===== config.mk =====
export PLATFORM = asap7
export DESIGN_NAME = hazard_scoreboard
export DESIGN_NICKNAME = d
export VERILOG_FILES = /design/src/rtl/hazard_scoreboard.sv
export SDC_FILE = /design/constraint.sdc
export NUM_CORES = 1
export LEC_CHECK = 0
export ABC_AREA = 0
export BUFFER_PORTS_ARGS = -buffer_cell BUFx2_ASAP7_75t_R
export CAP_MARGIN = 20
export CORE_ASPECT_RATIO = 1.2
export CORE_MARGIN = 1
export CORE_UTILIZATION = 55
export CORNER = BC
export DETAILED_ROUTE_END_ITERATION = 8
export PLACE_DENSITY_LB_ADDON = 0.2
export SYNTH_ARGS = -nofsm -noshare
export SYNTH_HDL_FRONTEND = slang
export SYNTH_SLANG_ARGS = --single-unit

===== constraint.sdc =====
# times in ps, capacitances in fF
create_clock -name clk -period 350 [get_ports clk]
set_clock_uncertainty 20 [all_clocks]
set_input_delay 17.5 -clock clk [delete_from_list [all_inputs] [get_ports clk]]
set_output_delay 17.5 -clock clk [all_outputs]
set_load 1 [all_outputs]

===== src/rtl/hazard_scoreboard.sv =====
// Per-register write scoreboard for an NSTAGE in-order pipeline: detects issue
// hazards at D and drives per-stage stall/flush for hazards, freeze and exceptions.
module hazard_scoreboard #(
    parameter  int NSTAGE    = 5,
    parameter  int NREG      = 32,
    parameter  int RA_W      = 5,
    parameter  int EXC_STAGE = 3,
    parameter  int CNT_W     = 32,
    localparam int SW        = $clog2(NSTAGE)
) (
    input  logic              clk,
    input  logic              resetn,
    input  logic              d_valid,
    input  logic [RA_W-1:0]   d_rs,
    input  logic [RA_W-1:0]   d_rt,
    input  logic              d_rs_used,
    input  logic              d_rt_used,
    input  logic              d_wen,
    input  logic [RA_W-1:0]   d_waddr,
    input  logic [SW-1:0]     d_rdy_stage,
    input  logic              d_long,
    input  logic              lu_done,
    input  logic [RA_W-1:0]   lu_waddr,
    input  logic              freeze,
    input  logic              exc_flush,
    output logic [NSTAGE-1:0] stall,
    output logic [NSTAGE-1:0] flush,
    output logic              d_issue,
    output logic [CNT_W-1:0]  hz_cycles
);

    localparam logic [NSTAGE-1:0] EXC_MASK = NSTAGE'((64'd1 << (EXC_STAGE + 1)) - 64'd1);
    localparam logic [SW-1:0]     LAST_STG = SW'(NSTAGE - 1);
    localparam logic [SW-1:0]     EXC_STG  = SW'(EXC_STAGE);
    localparam logic [SW-1:0]     ISSUE_STG = SW'(2);

    logic          pend   [NREG];
    logic          long_q [NREG];
    logic [SW-1:0] stg    [NREG];
    logic [SW-1:0] rdy    [NREG];

    logic hz;
    logic issue_wr;

    function automatic logic src_hazard(input logic [RA_W-1:0] a, input logic used);
        return used && (a != '0) && pend[a] && (long_q[a] || (stg[a] < rdy[a]));
    endfunction

    always_comb begin
        hz = d_valid && (src_hazard(d_rs, d_rs_used) || src_hazard(d_rt, d_rt_used) ||
                         (d_wen && (d_waddr != '0) && pend[d_waddr] && long_q[d_waddr]));
    end

    // Outputs are gated by resetn so an asserted reset silences them immediately.
    always_comb begin
        stall   = '0;
        flush   = '0;
        d_issue = 1'b0;
        if (!resetn) begin
            stall = '0;
        end else if (freeze) begin
            stall = '1;
        end else if (exc_flush) begin
            flush = EXC_MASK;
        end else if (hz) begin
            stall[1:0] = 2'b11;
            flush[2]   = 1'b1;
        end else begin
            d_issue = d_valid;
        end
    end

    assign issue_wr = d_issue && d_wen && (d_waddr != '0);

    // NOTE: the entry arrays are reset explicitly; pend must start clear, and
    // the other fields are small enough that resetting them costs nothing.
    always_ff @(posedge clk or negedge resetn) begin
        if (!resetn) begin
            for (int r = 0; r < NREG; r++) begin
                pend[r]   <= 1'b0;
                long_q[r] <= 1'b0;
                stg[r]    <= '0;
                rdy[r]    <= '0;
            end
            hz_cycles <= '0;
        end else begin
            // Later assignments win: advance, then lu_done, then a new issue.
            for (int r = 1; r < NREG; r++) begin
                if (!freeze && pend[r] && !long_q[r]) begin
                    if ((exc_flush && (stg[r] <= EXC_STG)) || (stg[r] == LAST_STG)) begin
                        pend[r] <= 1'b0;
                    end else begin
                        stg[r] <= stg[r] + SW'(1);
                    end
                end
                if (lu_done && (lu_waddr == RA_W'(r)) && pend[r] && long_q[r]) begin
                    pend[r] <= 1'b0;
                end
                if (issue_wr && (d_waddr == RA_W'(r))) begin
                    pend[r]   <= 1'b1;
                    long_q[r] <= d_long;
                    stg[r]    <= ISSUE_STG;
                    rdy[r]    <= d_rdy_stage;
                end
            end
            if (!freeze && !exc_flush && hz && (hz_cycles != '1)) begin
                hz_cycles <= hz_cycles + CNT_W'(1);
            end
        end
    end

endmodule


==> results of run 1 <==
[area by class of cell]
type                    instances  area (um^2)
inverters                     262         11.5
well taps                     186         5.42
repair buffers                457         47.1
tie cells                     281         12.3
clock buffers                  23         6.14
clock inverters                 5        0.729
fillers                      2712          170
multi-input cells            1635          171
flip-flops and latches        280          106
[Yosys cell counts (all sizes together) (2+ instances only)]
| cell | number |
|---|---|
| OAI22 | 2 |
| AO32 | 5 |
| BUF | 164 |
| XNOR2 | 69 |
| OA211 | 147 |
| AO33 | 8 |
| AOI211 | 2 |
| NOR3 | 3 |
| AOI221 | 2 |
| OR2 | 43 |
| AOI21 | 15 |
| NOR2 | 39 |
| AND2 | 144 |
| AO211 | 4 |
| DFFASRHQN | 280 |
| OR3 | 166 |
| OA33 | 5 |
| OR4 | 23 |
| XOR2 | 2 |
| AO22 | 18 |
| AND3 | 151 |
| OA21 | 83 |
| AND5 | 3 |
| NAND3 | 26 |
| OR5 | 4 |
| NAND2 | 230 |
| OAI21 | 57 |
| AND4 | 88 |
| OA31 | 4 |
| AO21 | 268 |
| INV | 262 |
| AO221 | 16 |
[final timing paths]
| kind | from | end | slack (ps) | depth (start not counted) |
|---|---|---|---|---|
| worst min-delay path | d_long | long_q[21] | 4 | 3 |
| worst max-delay path | rdy[73] | stall[1] | -49 | 12 |
| worst max register to register | rdy[73] | hz_cycles[16] | -44 | 15 |
| worst min register to register | hz_cycles[31] | hz_cycles[31] | 22 | 1 |
| min in group asynchronous | resetn | stg[35] | 10 | 6 |
| max in group asynchronous | resetn | rdy[41] | 166 | 8 |
[registers in the layout, indices dropped and copies added (netlist names)]
name,cells
long_q,31
hz_cycles,32
rdy,93
stg,93
pend,31
[what timing repair did]
| item | in CTS | in global routing |
|---|---|---|
| setup buffers | 24 | 15 |
| pin swaps | 89 | 26 |
| gates resized for setup | 122 | 46 |
| endpoints found under the setup margin | 257 | 282 |
| hold buffers | 39 | 0 |
| hold endpoints to repair | 297 | 0 |
| gates cloned | 23 | 1 |
[metrics by stage]
stage	total power [W]	utilization (%)	setup TNS, ps
after floorplan	0.00240	-	-898
after global placement	0.00283	63.2	-5463
after detailed placement	0.00285	63.2	-5989
after CTS	0.00383	67.3	-6421
after global routing	0.00395	68.0	-8879
final	0.00387	68.0	-8464
[power breakdown]
part,switching (W),internal (W)
sequential,0.000218,0.00113
clock,0.000451,0.000502
combinational,0.000736,0.000832
[worst min-delay path, stage by stage]
cell and delay, ps:
BUFx2 11, BUFx2 43, OA21x2 29
[cells by family after synthesis]
group                      after synthesis
buffers and inverters                  426
xor gates and xnor gates                71
adders and majority gates                1
and+or+nand+nor                        920
DFF                                    280
AOI/OAI and AO/OA                      642
other                                    2
[layer usage]
layer | up-vias | track usage, % | share of wire [%]
M7 | - | 0.288 | 0.17
M6 | 4 | 0 | 0.042
M5 | 8 | 4.34 | 4.0
M4 | 294 | 4.90 | 16
M3 | 2685 | 38.8 | 52
M2 | 14156 | 36.7 | 27
M1 | 8992 | - | -
==> summary.txt, run 1 <==
Status
  – Status: finished, violations left
  – Failing checks: negative setup slack

Logic synthesis
  – Simple-gate share of the synthesized area: between 20% and 30%
  – Area leader, netlist: DFFASRHQNx1
  – Ys async rst share: 100%
  – Mapped Avg Cell Area: approximately 0.13 um^2
  – Predominant post-synthesis flop cell: DFFASRHQNx1
  – XOR/XNOR Fraction of Synth Area: 3.85%
  – Synthesized area: around 300 um^2
  – Post-synthesis compound-gate area fraction: a little under a quarter
  – Synth unique cells: 52
  – Largest family of logic cells by synthesized area: simple AND/OR/NAND/NOR gates
  – Post-synthesis register bit count: 280
  – Post-Syn Instances: between 2000 and 2500
  – Total of warnings raised by yosys: 1
  – Top post-synthesis cells by area: DFFASRHQNx1 (36%), AO21x1 (7.9%), NAND2x1 (6.7%), OA211x2 (5.8%), OR3x1 (4.9%)
  – Yosys top cell area share: a little over a third
  – Sequential share of the synthesized area: 35.8%
  – Post-synthesis adder-cell area fraction: 0.0443%

CTS
  – CTS buffer count: 16
  – Buffers from clock root to sink, at most: 3
  – CTS root buf: BUFx8
  – CTS tree: built
  – Clk Latency, worst-skew pair: between 70 and 80 ps
  – H-tree levels: 1
  – Worst-path clk slew: 19 ps
  – Clk sinks: 280

Timing
  – Final hold vios: 0
  – Minimum clock period: 399 ps
  – # setup viols final: 284
  – Final period utilization: 114%
  – RSZ-0062 raised after global routing: true
  – Worst-Margin Slew: roughly 150 ps
  – Fmax: 2500 MHz
  – Worst slew margin: 52.0%
  – Slew Viols, Final: 0
  – Final worst setup slack: -49.4 ps
  – Worst Hold Slack: 4.11 ps

Floorplanning
  – IO Pins: 76
  – Die width: between 20 and 25 um
  – Die area: about 640 um^2
  – FP Rows: 93
  – Core area: around 530 um^2
  – Initial Util: 55.9%
  – DIE HEIGHT: 27.4 um

Setup path
  – Worst-path cell chain: NAND2x1 -> OA211x2 -> OR3x1 -> AO21x1 -> AO33x2 -> AO221x1 -> OA211x2 -> AOI221x1 -> BUFx3 -> OR2x6 -> AOI21x1 -> BUFx3
  – Kind of cell adding the most delay to the critical path: compound AO/OA/AOI/OAI gates
  – Crit Path Category: register to primary output
  – Worst setup EP type: primary output
  – Slowest cell on the critical path: DFFASRHQNx1
  – Critical path launch point type: register
  – Worst Path Max Fanout: 4
  – Critical Path RT: 313 ps
  – CP max stage delay: 49 ps
  – Worst path bufs/invs: 2
  – Worst Path Arrival: about 360 ps

Final layout
  – Most frequent cells in the layout: DFFASRHQNx1 (280), TIEHIx1 (280), AO21x1 (266)
  – Area Overhead vs Synth: 21.8%
  – Fin nets: 2966
  – Finished Layout Cells: 3129
  – Share of post-route cells with drive strength above 1: a little over a third
  – Antenna diode count: 0
  – Design Area, Final: between 300 and 400 um^2

Placement
  – Placed insts: 3000
  – Dpl ws: -34.9 ps
  – DP Area: about 340 um^2
  – IO Port Bufs: 74
  – Hpwl dp: 6.83 mm
  – Gp weighted congestion: between 0.6 and 0.7

Worst hold path
  – Class of the worst hold path: input pin to register

Drt
  – M4 wire length: around 1.6 mm
  – Drt total wl: around 9.6 mm
  – Length of routed M3 wiring: 5.02 mm
  – Vias: 26139
  – Pre-Repair DR Iteration Count: 5
  – Number of routed nets with antenna violations: 0
  – Wl on M2: 2.62 mm
  – DRC Markers: 0
  – WL per Instance: 3.07 um
  – Via/cell ratio: 8.35
  – Starting DRT DRC Count: 722

Job
  – Maxcap violations: 0

Power and ir drop
  – Power per cell area: about 11000 mW/mm^2
  – Lkg Pwr: 227 nW
  – Worst VDD drop: roughly 9 mV

Global route
  – Total track usage: 17.5%
  – Vias in the first global route: around 23000
  – GRT overflow: 0
  – Largest net degree at the start of global routing: 106
  – First-pass GRT wire length: 13.7 mm
(Power assumes the default switching activity.)
==> run 2: changes to the inputs <==
--- a/config.mk
+++ b/config.mk
@@ -13,7 +13,9 @@
 export CORE_UTILIZATION = 55
 export CORNER = BC
 export DETAILED_ROUTE_END_ITERATION = 8
+export GPL_TIMING_DRIVEN = 0
 export PLACE_DENSITY_LB_ADDON = 0.2
+export SKIP_LAST_GASP = 1
 export SYNTH_ARGS = -nofsm -noshare
 export SYNTH_HDL_FRONTEND = slang
 export SYNTH_SLANG_ARGS = --single-unit
==> summary.txt, run 2 (synthesis results as in run 1) <==
Status
  – Status: finished, violations left
  – Failing checks: negative setup slack

Setup path
  – R2r setup slk: -67 ps (-23 ps)
  – Critical path launch point type: register
  – Crit Path Category: register to register
  – Critical Path RT: 381 ps (+69 ps)
  – Worst Path Max Fanout: 6 (+2)
  – Worst setup EP type: register
  – Worst Path Arrival: 449 ps (+87 ps)

Timing
  – Worst slew margin: 24.1% (-28 points)
  – RSZ-0062 raised after global routing: true
  – Worst-Margin Slew: 243 ps (+89.2 ps)
  – Fmax: 2400 MHz (-4.3%)
  – Final period utilization: 119% (+5.2 points)
  – Final hold vios: 0 (unchanged)
  – # setup viols final: 283 (-0.35%)
  – Slew Viols, Final: 0 (unchanged)
  – Final worst setup slack: -67.5 ps (-18.1 ps)
  – Minimum clock period: 417 ps (+18.1 ps)

CTS
  – CTS buffer count: 16 (unchanged)
  – H-tree levels: 1 (unchanged)
  – Buffers from clock root to sink, at most: 3 (unchanged)
  – CTS tree: built
  – Worst-path clk slew: 14 ps (-4 ps)
  – CTS root buf: BUFx8
  – Clk sinks: 280 (unchanged)
  – Clk Latency, worst-skew pair: 72 ps (+2 ps)

Final layout
  – Area of the multi-input gates: 171 um^2 (-0.11%)
  – Post-layout util: 65.8% (-2.2 points)
  – Antenna diode count: 0 (unchanged)
  – Area Overhead vs Synth: 17.8%
  – Top Registers: rdy (93), stg (93), hz_cycles (32)
  – Share of post-route cells with drive strength above 1: 34.3% (-2.3 points)
  – Fin nets: 2871 (-3.2%)
  – Fillcell total: 2778 (+2.4%)
  – Register area: 106 um^2 (unchanged)
  – Most frequent cells in the layout: DFFASRHQNx1 (280), TIEHIx1 (280), AO21x1 (266)

Drt
  – Via/cell ratio: 9.09 (+8.9%)
  – Pre-Repair DR Iteration Count: 5 (unchanged)
  – Number of routed nets with antenna violations: 0 (unchanged)
  – WL per Instance: 3.65 um (+19%)
  – Vias: 27585 (+5.5%)
  – M4 wire length: 2.24 mm (+44%)
  – Wl on M2: 2.94 mm (+12%)
  – Drt total wl: 11.1 mm (+15%)
  – Starting DRT DRC Count: 1041 (+44%)
  – Length of routed M3 wiring: 5.13 mm (+2.1%)
  – DRC Markers: 0 (unchanged)

Placement
  – IO Port Bufs: 62 (-16%)
  – Hpwl dp: 8.08 mm (+18%)
  – Gp weighted congestion: 0.812 (+19%)

Power and ir drop
  – Total power: 0.00372 W (-4.0%)
  – Worst VDD drop: 8.19 mV (-7.2%)
  – Lkg Pwr: 214 nW (-5.7%)
  – Power per cell area: 10700 mW/mm^2 (-0.78%)

Floorplanning
  – IO Pins: 76 (unchanged)
  – DIE HEIGHT: 27.4 um (unchanged)
  – FP Rows: 93 (unchanged)
  – Initial Util: 55.9% (unchanged)
  – Core area: 530 um^2 (unchanged)
  – Die area: 636 um^2 (unchanged)
  – Die width: 23.2 um (unchanged)

Global route
  – First-pass GRT wire length: 14.8 mm (+7.9%)
  – Largest net degree at the start of global routing: 99 (-6.6%)
  – Vias in the first global route: 22865 (-1.2%)
  – GRT overflow: 0 (unchanged)
  – Total track usage: 19.6% (+2.1 points)

Job
  – Maxcap violations: 0 (unchanged)

Worst hold path
  – Class of the worst hold path: input pin to register
## run 2: cell types whose count changed in the layout (fill, tap and decap cells not counted), sizes merged
cell	change
CKINVDC	-1
BUF	-98
NOR3	+1
INV	+2
## run 2: metrics by stage
step	instances	hold slack, ps	instance area, um^2	worst slack, ps	setup TNS, ps
after global routing	3033	1.32	349	-65.0	-11899
after floorplan	2621	-19.4	309	-16.6	-898
after detailed placement	2872	0.315	320	-97.7	-21473
after CTS	2998	0.306	340	-54.1	-7991
after global placement	2869	20.9	319	-316	-87350
final	3033	4.19	349	-67.5	-12179
## run 2: cell type report
| cell class | instances | share of cell area (%) |
|---|---|---|
| Clock inverter | 6 | 0.150 |
| Timing Repair Buffer | 199 | 5.99 |
| Tap cell | 186 | 1.55 |
| Sequential cell | 280 | 30.4 |
| Clock buffer | 21 | 1.64 |
| Multi-Input combinational cell | 1636 | 49.0 |
| Buffer | 162 | 4.39 |
| Tie cell | 281 | 3.52 |
| Inverter | 262 | 3.30 |
## run 2: path summary, 6_finish.rpt
kind	startpoint	to	depth (start not counted)
max reg2reg	rdy[73]	rdy[32]	15
min in group asynchronous	resetn	rdy[80]	7
max	rdy[73]	rdy[32]	15
max in group asynchronous	resetn	hz_cycles[31]	8
min reg2reg	hz_cycles[31]	hz_cycles[31]	1
min	d_rdy_stage[0]	rdy[6]	7
## run 2: report_power, final
part           internal (W)  switching, W  total, W
Clock              0.000470      0.000455  0.000925
Sequential          0.00113      0.000285   0.00142
Combinational      0.000695      0.000678   0.00137
Total               0.00230       0.00142   0.00372
## run 2: what timing repair did
item | in CTS | in global routing
pin swaps | 43 | 69
setup buffers | 35 | 31
resized for setup | 105 | 111
hold buffers | 55 | 0
endpoints found under the setup margin | 281 | 286
hold endpoints to repair | 355 | 0
gates cloned | 9 | 12
## run 2: metal layers
metal	global-route usage [%]	up-vias	part of all wire, %
M1	-	8804	-
M2	41.6	14528	27
M3	38.6	3574	46
M4	9.32	613	20
M5	6.97	52	6.1
M6	0.00988	14	0.55
M7	0.419	-	0.23
## run 2: worst max-delay path, stage by stage, from the launching register on
cell and delay, ps:
DFFASRHQNx1 51, NAND2x1 8, OA211x2 26, OR3x1 24, AO21x1 17, AO33x2 28, AO221x1 25, OA211x2 28
AOI221x1 30, AND5x2 40, BUFx6f 19, BUFx12f 14, BUFx6f 15, BUFx12f 14, AO21x1 13, OA21x2 16
==> run 3: changes to the inputs <==
--- a/config.mk
+++ b/config.mk
@@ -10,7 +10,7 @@
 export CAP_MARGIN = 20
 export CORE_ASPECT_RATIO = 1.2
 export CORE_MARGIN = 1
-export CORE_UTILIZATION = 55
+export CORE_UTILIZATION = 25
 export CORNER = BC
 export DETAILED_ROUTE_END_ITERATION = 8
 export GPL_TIMING_DRIVEN = 0
==> summary.txt, run 3 (synthesis results as in run 1) <==
Setup path
  – RR Startpoint: rdy[73]
  – Worst Path Arrival: 453 ps (+5 ps)
  – CP max stage delay: 53 ps (about the same)
  – R2r setup slk: -70 ps (-3 ps)
  – Crit Path Category: register to register
  – Slowest cell on the critical path: DFFASRHQNx1
  – Critical Path RT: 383 ps (+2 ps)
  – Kind of cell adding the most delay to the critical path: compound AO/OA/AOI/OAI gates
  – R2R depth: 16 (+1)
  – Critical path launch point type: register
  – Worst-path cell chain: BUFx3 -> NAND2x1 -> OA211x2 -> OR3x1 -> AO32x1 -> OR2x2 -> OA211x2 -> OA21x2 -> AOI221x1 -> BUFx6f -> BUFx6f -> AND5x2 -> BUFx6f -> BUFx12f -> AND3x4 -> AO21x1
  – Worst path bufs/invs: 5 (+1)
  – Worst setup EP type: register
  – Worst Path Max Fanout: 8 (+2)
  – Worst r2r dst: stg[22]
  – Critical path's most frequent cell: BUFx6f

Global route
  – First-pass GRT wire length: 17.5 mm (+18%)
  – Vias in the first global route: 22223 (-2.8%)
  – Largest net degree at the start of global routing: 84 (-15%)
  – GRT overflow: 0 (unchanged)
  – Total track usage: 11.7% (-7.9 points)

Power and ir drop
  – Sw Share: 37.6% (-0.52 points)
  – Clk pwr share: 26.7% (+1.8 points)
  – Reg power frac: 36.0% (-2.2 points)
  – Combinational power share: 37.3% (+0.4 points)
  – Internal power: 0.00245 W (+6.5%)
  – Total power: 0.00393 W (+5.6%)
  – Net Sw Power: 0.00148 W (+4.2%)
  – Lkg Pwr: 220 nW (+2.8%)
  – Worst VDD drop: 3.96 mV (-52%)
  – Power per cell area: 10900 mW/mm^2 (+2.8%)

Status
  – Status: finished, violations left
  – Failing checks: negative setup slack

Timing
  – RSZ-0062 raised after global routing: true
  – Minimum clock period: 420 ps (+2.56 ps)
  – Final worst setup slack: -70.1 ps (-2.56 ps)
  – # setup viols final: 283 (unchanged)
  – Fmax: 2380 MHz (-0.61%)
  – Worst slew margin: 0.743% (-23 points)
  – Setup TNS: -13525 ps (-1346 ps)
  – Slew Viols, Final: 0 (unchanged)
  – Final period utilization: 120% (+0.73 points)
  – Final hold vios: 0 (unchanged)
  – Worst-Margin Slew: 318 ps (+74.9 ps)

Final layout
  – Most frequent cells in the layout: DFFASRHQNx1 (280), TIEHIx1 (280), AO21x1 (266)
  – Top Registers: rdy (93), stg (93), hz_cycles (32)
  – Fin nets: 2911 (+1.4%)
  – Antenna diode count: 0 (unchanged)
  – Area Overhead vs Synth: 21.1%
  – Design Area, Final: 359 um^2 (+2.8%)
  – Share of post-route cells with drive strength above 1: 35.2% (+0.93 points)

Placement
  – Dpl ws: -126 ps (-28.3 ps)
  – Hpwl dp: 9.88 mm (+22%)
  – Gp weighted congestion: 0.718 (-12%)
  – IO Port Bufs: 62 (unchanged)
  – DP Area: 325 um^2 (+1.5%)

CTS
  – CTS tree: built
  – H-tree levels: 1 (unchanged)
  – Worst-path clk slew: 16 ps (+2 ps)
  – CTS buffer count: 18 (+2)
  – CTS root buf: BUFx8
  – Clk sinks: 280 (unchanged)
  – Clk Latency, worst-skew pair: 76 ps (+4 ps)
  – Buffers from clock root to sink, at most: 3 (unchanged)

Drt
  – Length of routed M3 wiring: 6.72 mm (+31%)
  – Pre-Repair DR Iteration Count: 6 (+1)
  – Wl on M2: 4.80 mm (+63%)
  – Drt total wl: 13.5 mm (+22%)
  – Vias: 27386 (-0.72%)
  – Via/cell ratio: 8.46 (-6.9%)
  – Starting DRT DRC Count: 640 (-39%)
  – M4 wire length: 1.42 mm (-37%)
  – WL per Instance: 4.17 um (+14%)
  – Number of routed nets with antenna violations: 0 (unchanged)
  – DRC Markers: 0 (unchanged)

Floorplanning
  – DIE HEIGHT: 39.7 um (+45%)
  – Initial Util: 25.1% (-31 points)
  – Die width: 33.4 um (+44%)
  – IO Pins: 76 (unchanged)
  – Die area: 0.00133 mm^2 (+110%)
  – FP Rows: 139 (+49%)
  – Core area: 0.00118 mm^2 (+120%)

Worst hold path
  – Class of the worst hold path: input pin to asynchronous set/reset pin

Job
  – Maxcap violations: 0 (unchanged)
[run 3: cell types whose count changed in the layout (fill, tap and decap cells not counted), sizes merged]
| cell | delta |
|---|---|
| CKINVDC | +2 |
| BUF | +43 |
| AND2 | +1 |
| INV | -4 |
| NOR3 | -1 |
[run 3: what timing repair did]
item | 4_1_cts | 5_1_grt
hold buffers | 62 | 4
setup buffers | 75 | 22
endpoints found under the hold margin | 340 | 48
pin swaps | 95 | 62
gates cloned | 20 | 2
resized for setup | 194 | 32
endpoints found under the setup margin | 283 | 288
[run 3: tightest hold or removal path: stages]
cell and delay [ps]:
BUFx2 10, BUFx2 11, BUFx2 11, BUFx2 11, BUFx2 11, BUFx2 12
BUFx6f 13, BUFx16f 19
[run 3: how the worst max path moves through the flow]
stage                     cells past startpoint   endpoint     from  slack [ps]
after CTS                                    14   stall[1]  rdy[73]         -61
final                                        16    stg[22]  rdy[73]         -70
after floorplan                              13  long_q[3]  stg[79]         -17
after global placement                        7    stg[57]   resetn        -377
after detailed placement                     15    stg[57]  d_rs[0]        -126
after global routing                         16    stg[34]  rdy[73]         -73
[run 3: layout make-up]
| cell class | count | area, um^2 |
|---|---|---|
| Multi-Input combinational cell | 1636 | 171 |
| Sequential cell | 280 | 106 |
| Tap cell | 348 | 10.1 |
| Inverter | 262 | 11.5 |
| Timing Repair Buffer | 239 | 25.1 |
| Clock inverter | 4 | 0.831 |
| Fill cell | 5795 | 819 |
| Clock buffer | 26 | 6.95 |
| Buffer | 160 | 15.0 |
| Tie cell | 281 | 12.3 |
[run 3: per-layer routing]
layer,global-route usage (%),part of all wire (%),vias up
M7,0,0.037,-
M3,24.9,50,2084
M1,-,-,8887
M6,0,0.037,2
M2,25.3,36,16097
M4,3.42,11,308
M5,3.08,4.0,8
[run 3: through the flow]
step | util [%] | hold WS [ps] | instances
6_report | 30.5 | 7.30 | 3236
5_1_grt | 30.5 | 3.98 | 3236
4_1_cts | 30.3 | 0.468 | 3220
3_5_place_dp | 27.6 | 8.44 | 3034
3_3_place_gp | 27.5 | 20.8 | 3031
2_1_floorplan | - | -19.4 | 2621
[run 3: power groups by stage]
stage / logic, W / clock network [W] / registers (W)
final: 0.00146 / 0.00105 / 0.00141
after global routing: 0.00150 / 0.00110 / 0.00142
after CTS: 0.00141 / 0.00106 / 0.00141
after detailed placement: 0.00126 / 0 / 0.00145
after global placement: 0.00125 / 0 / 0.00147
after floorplan: 0.00103 / 0 / 0.00137
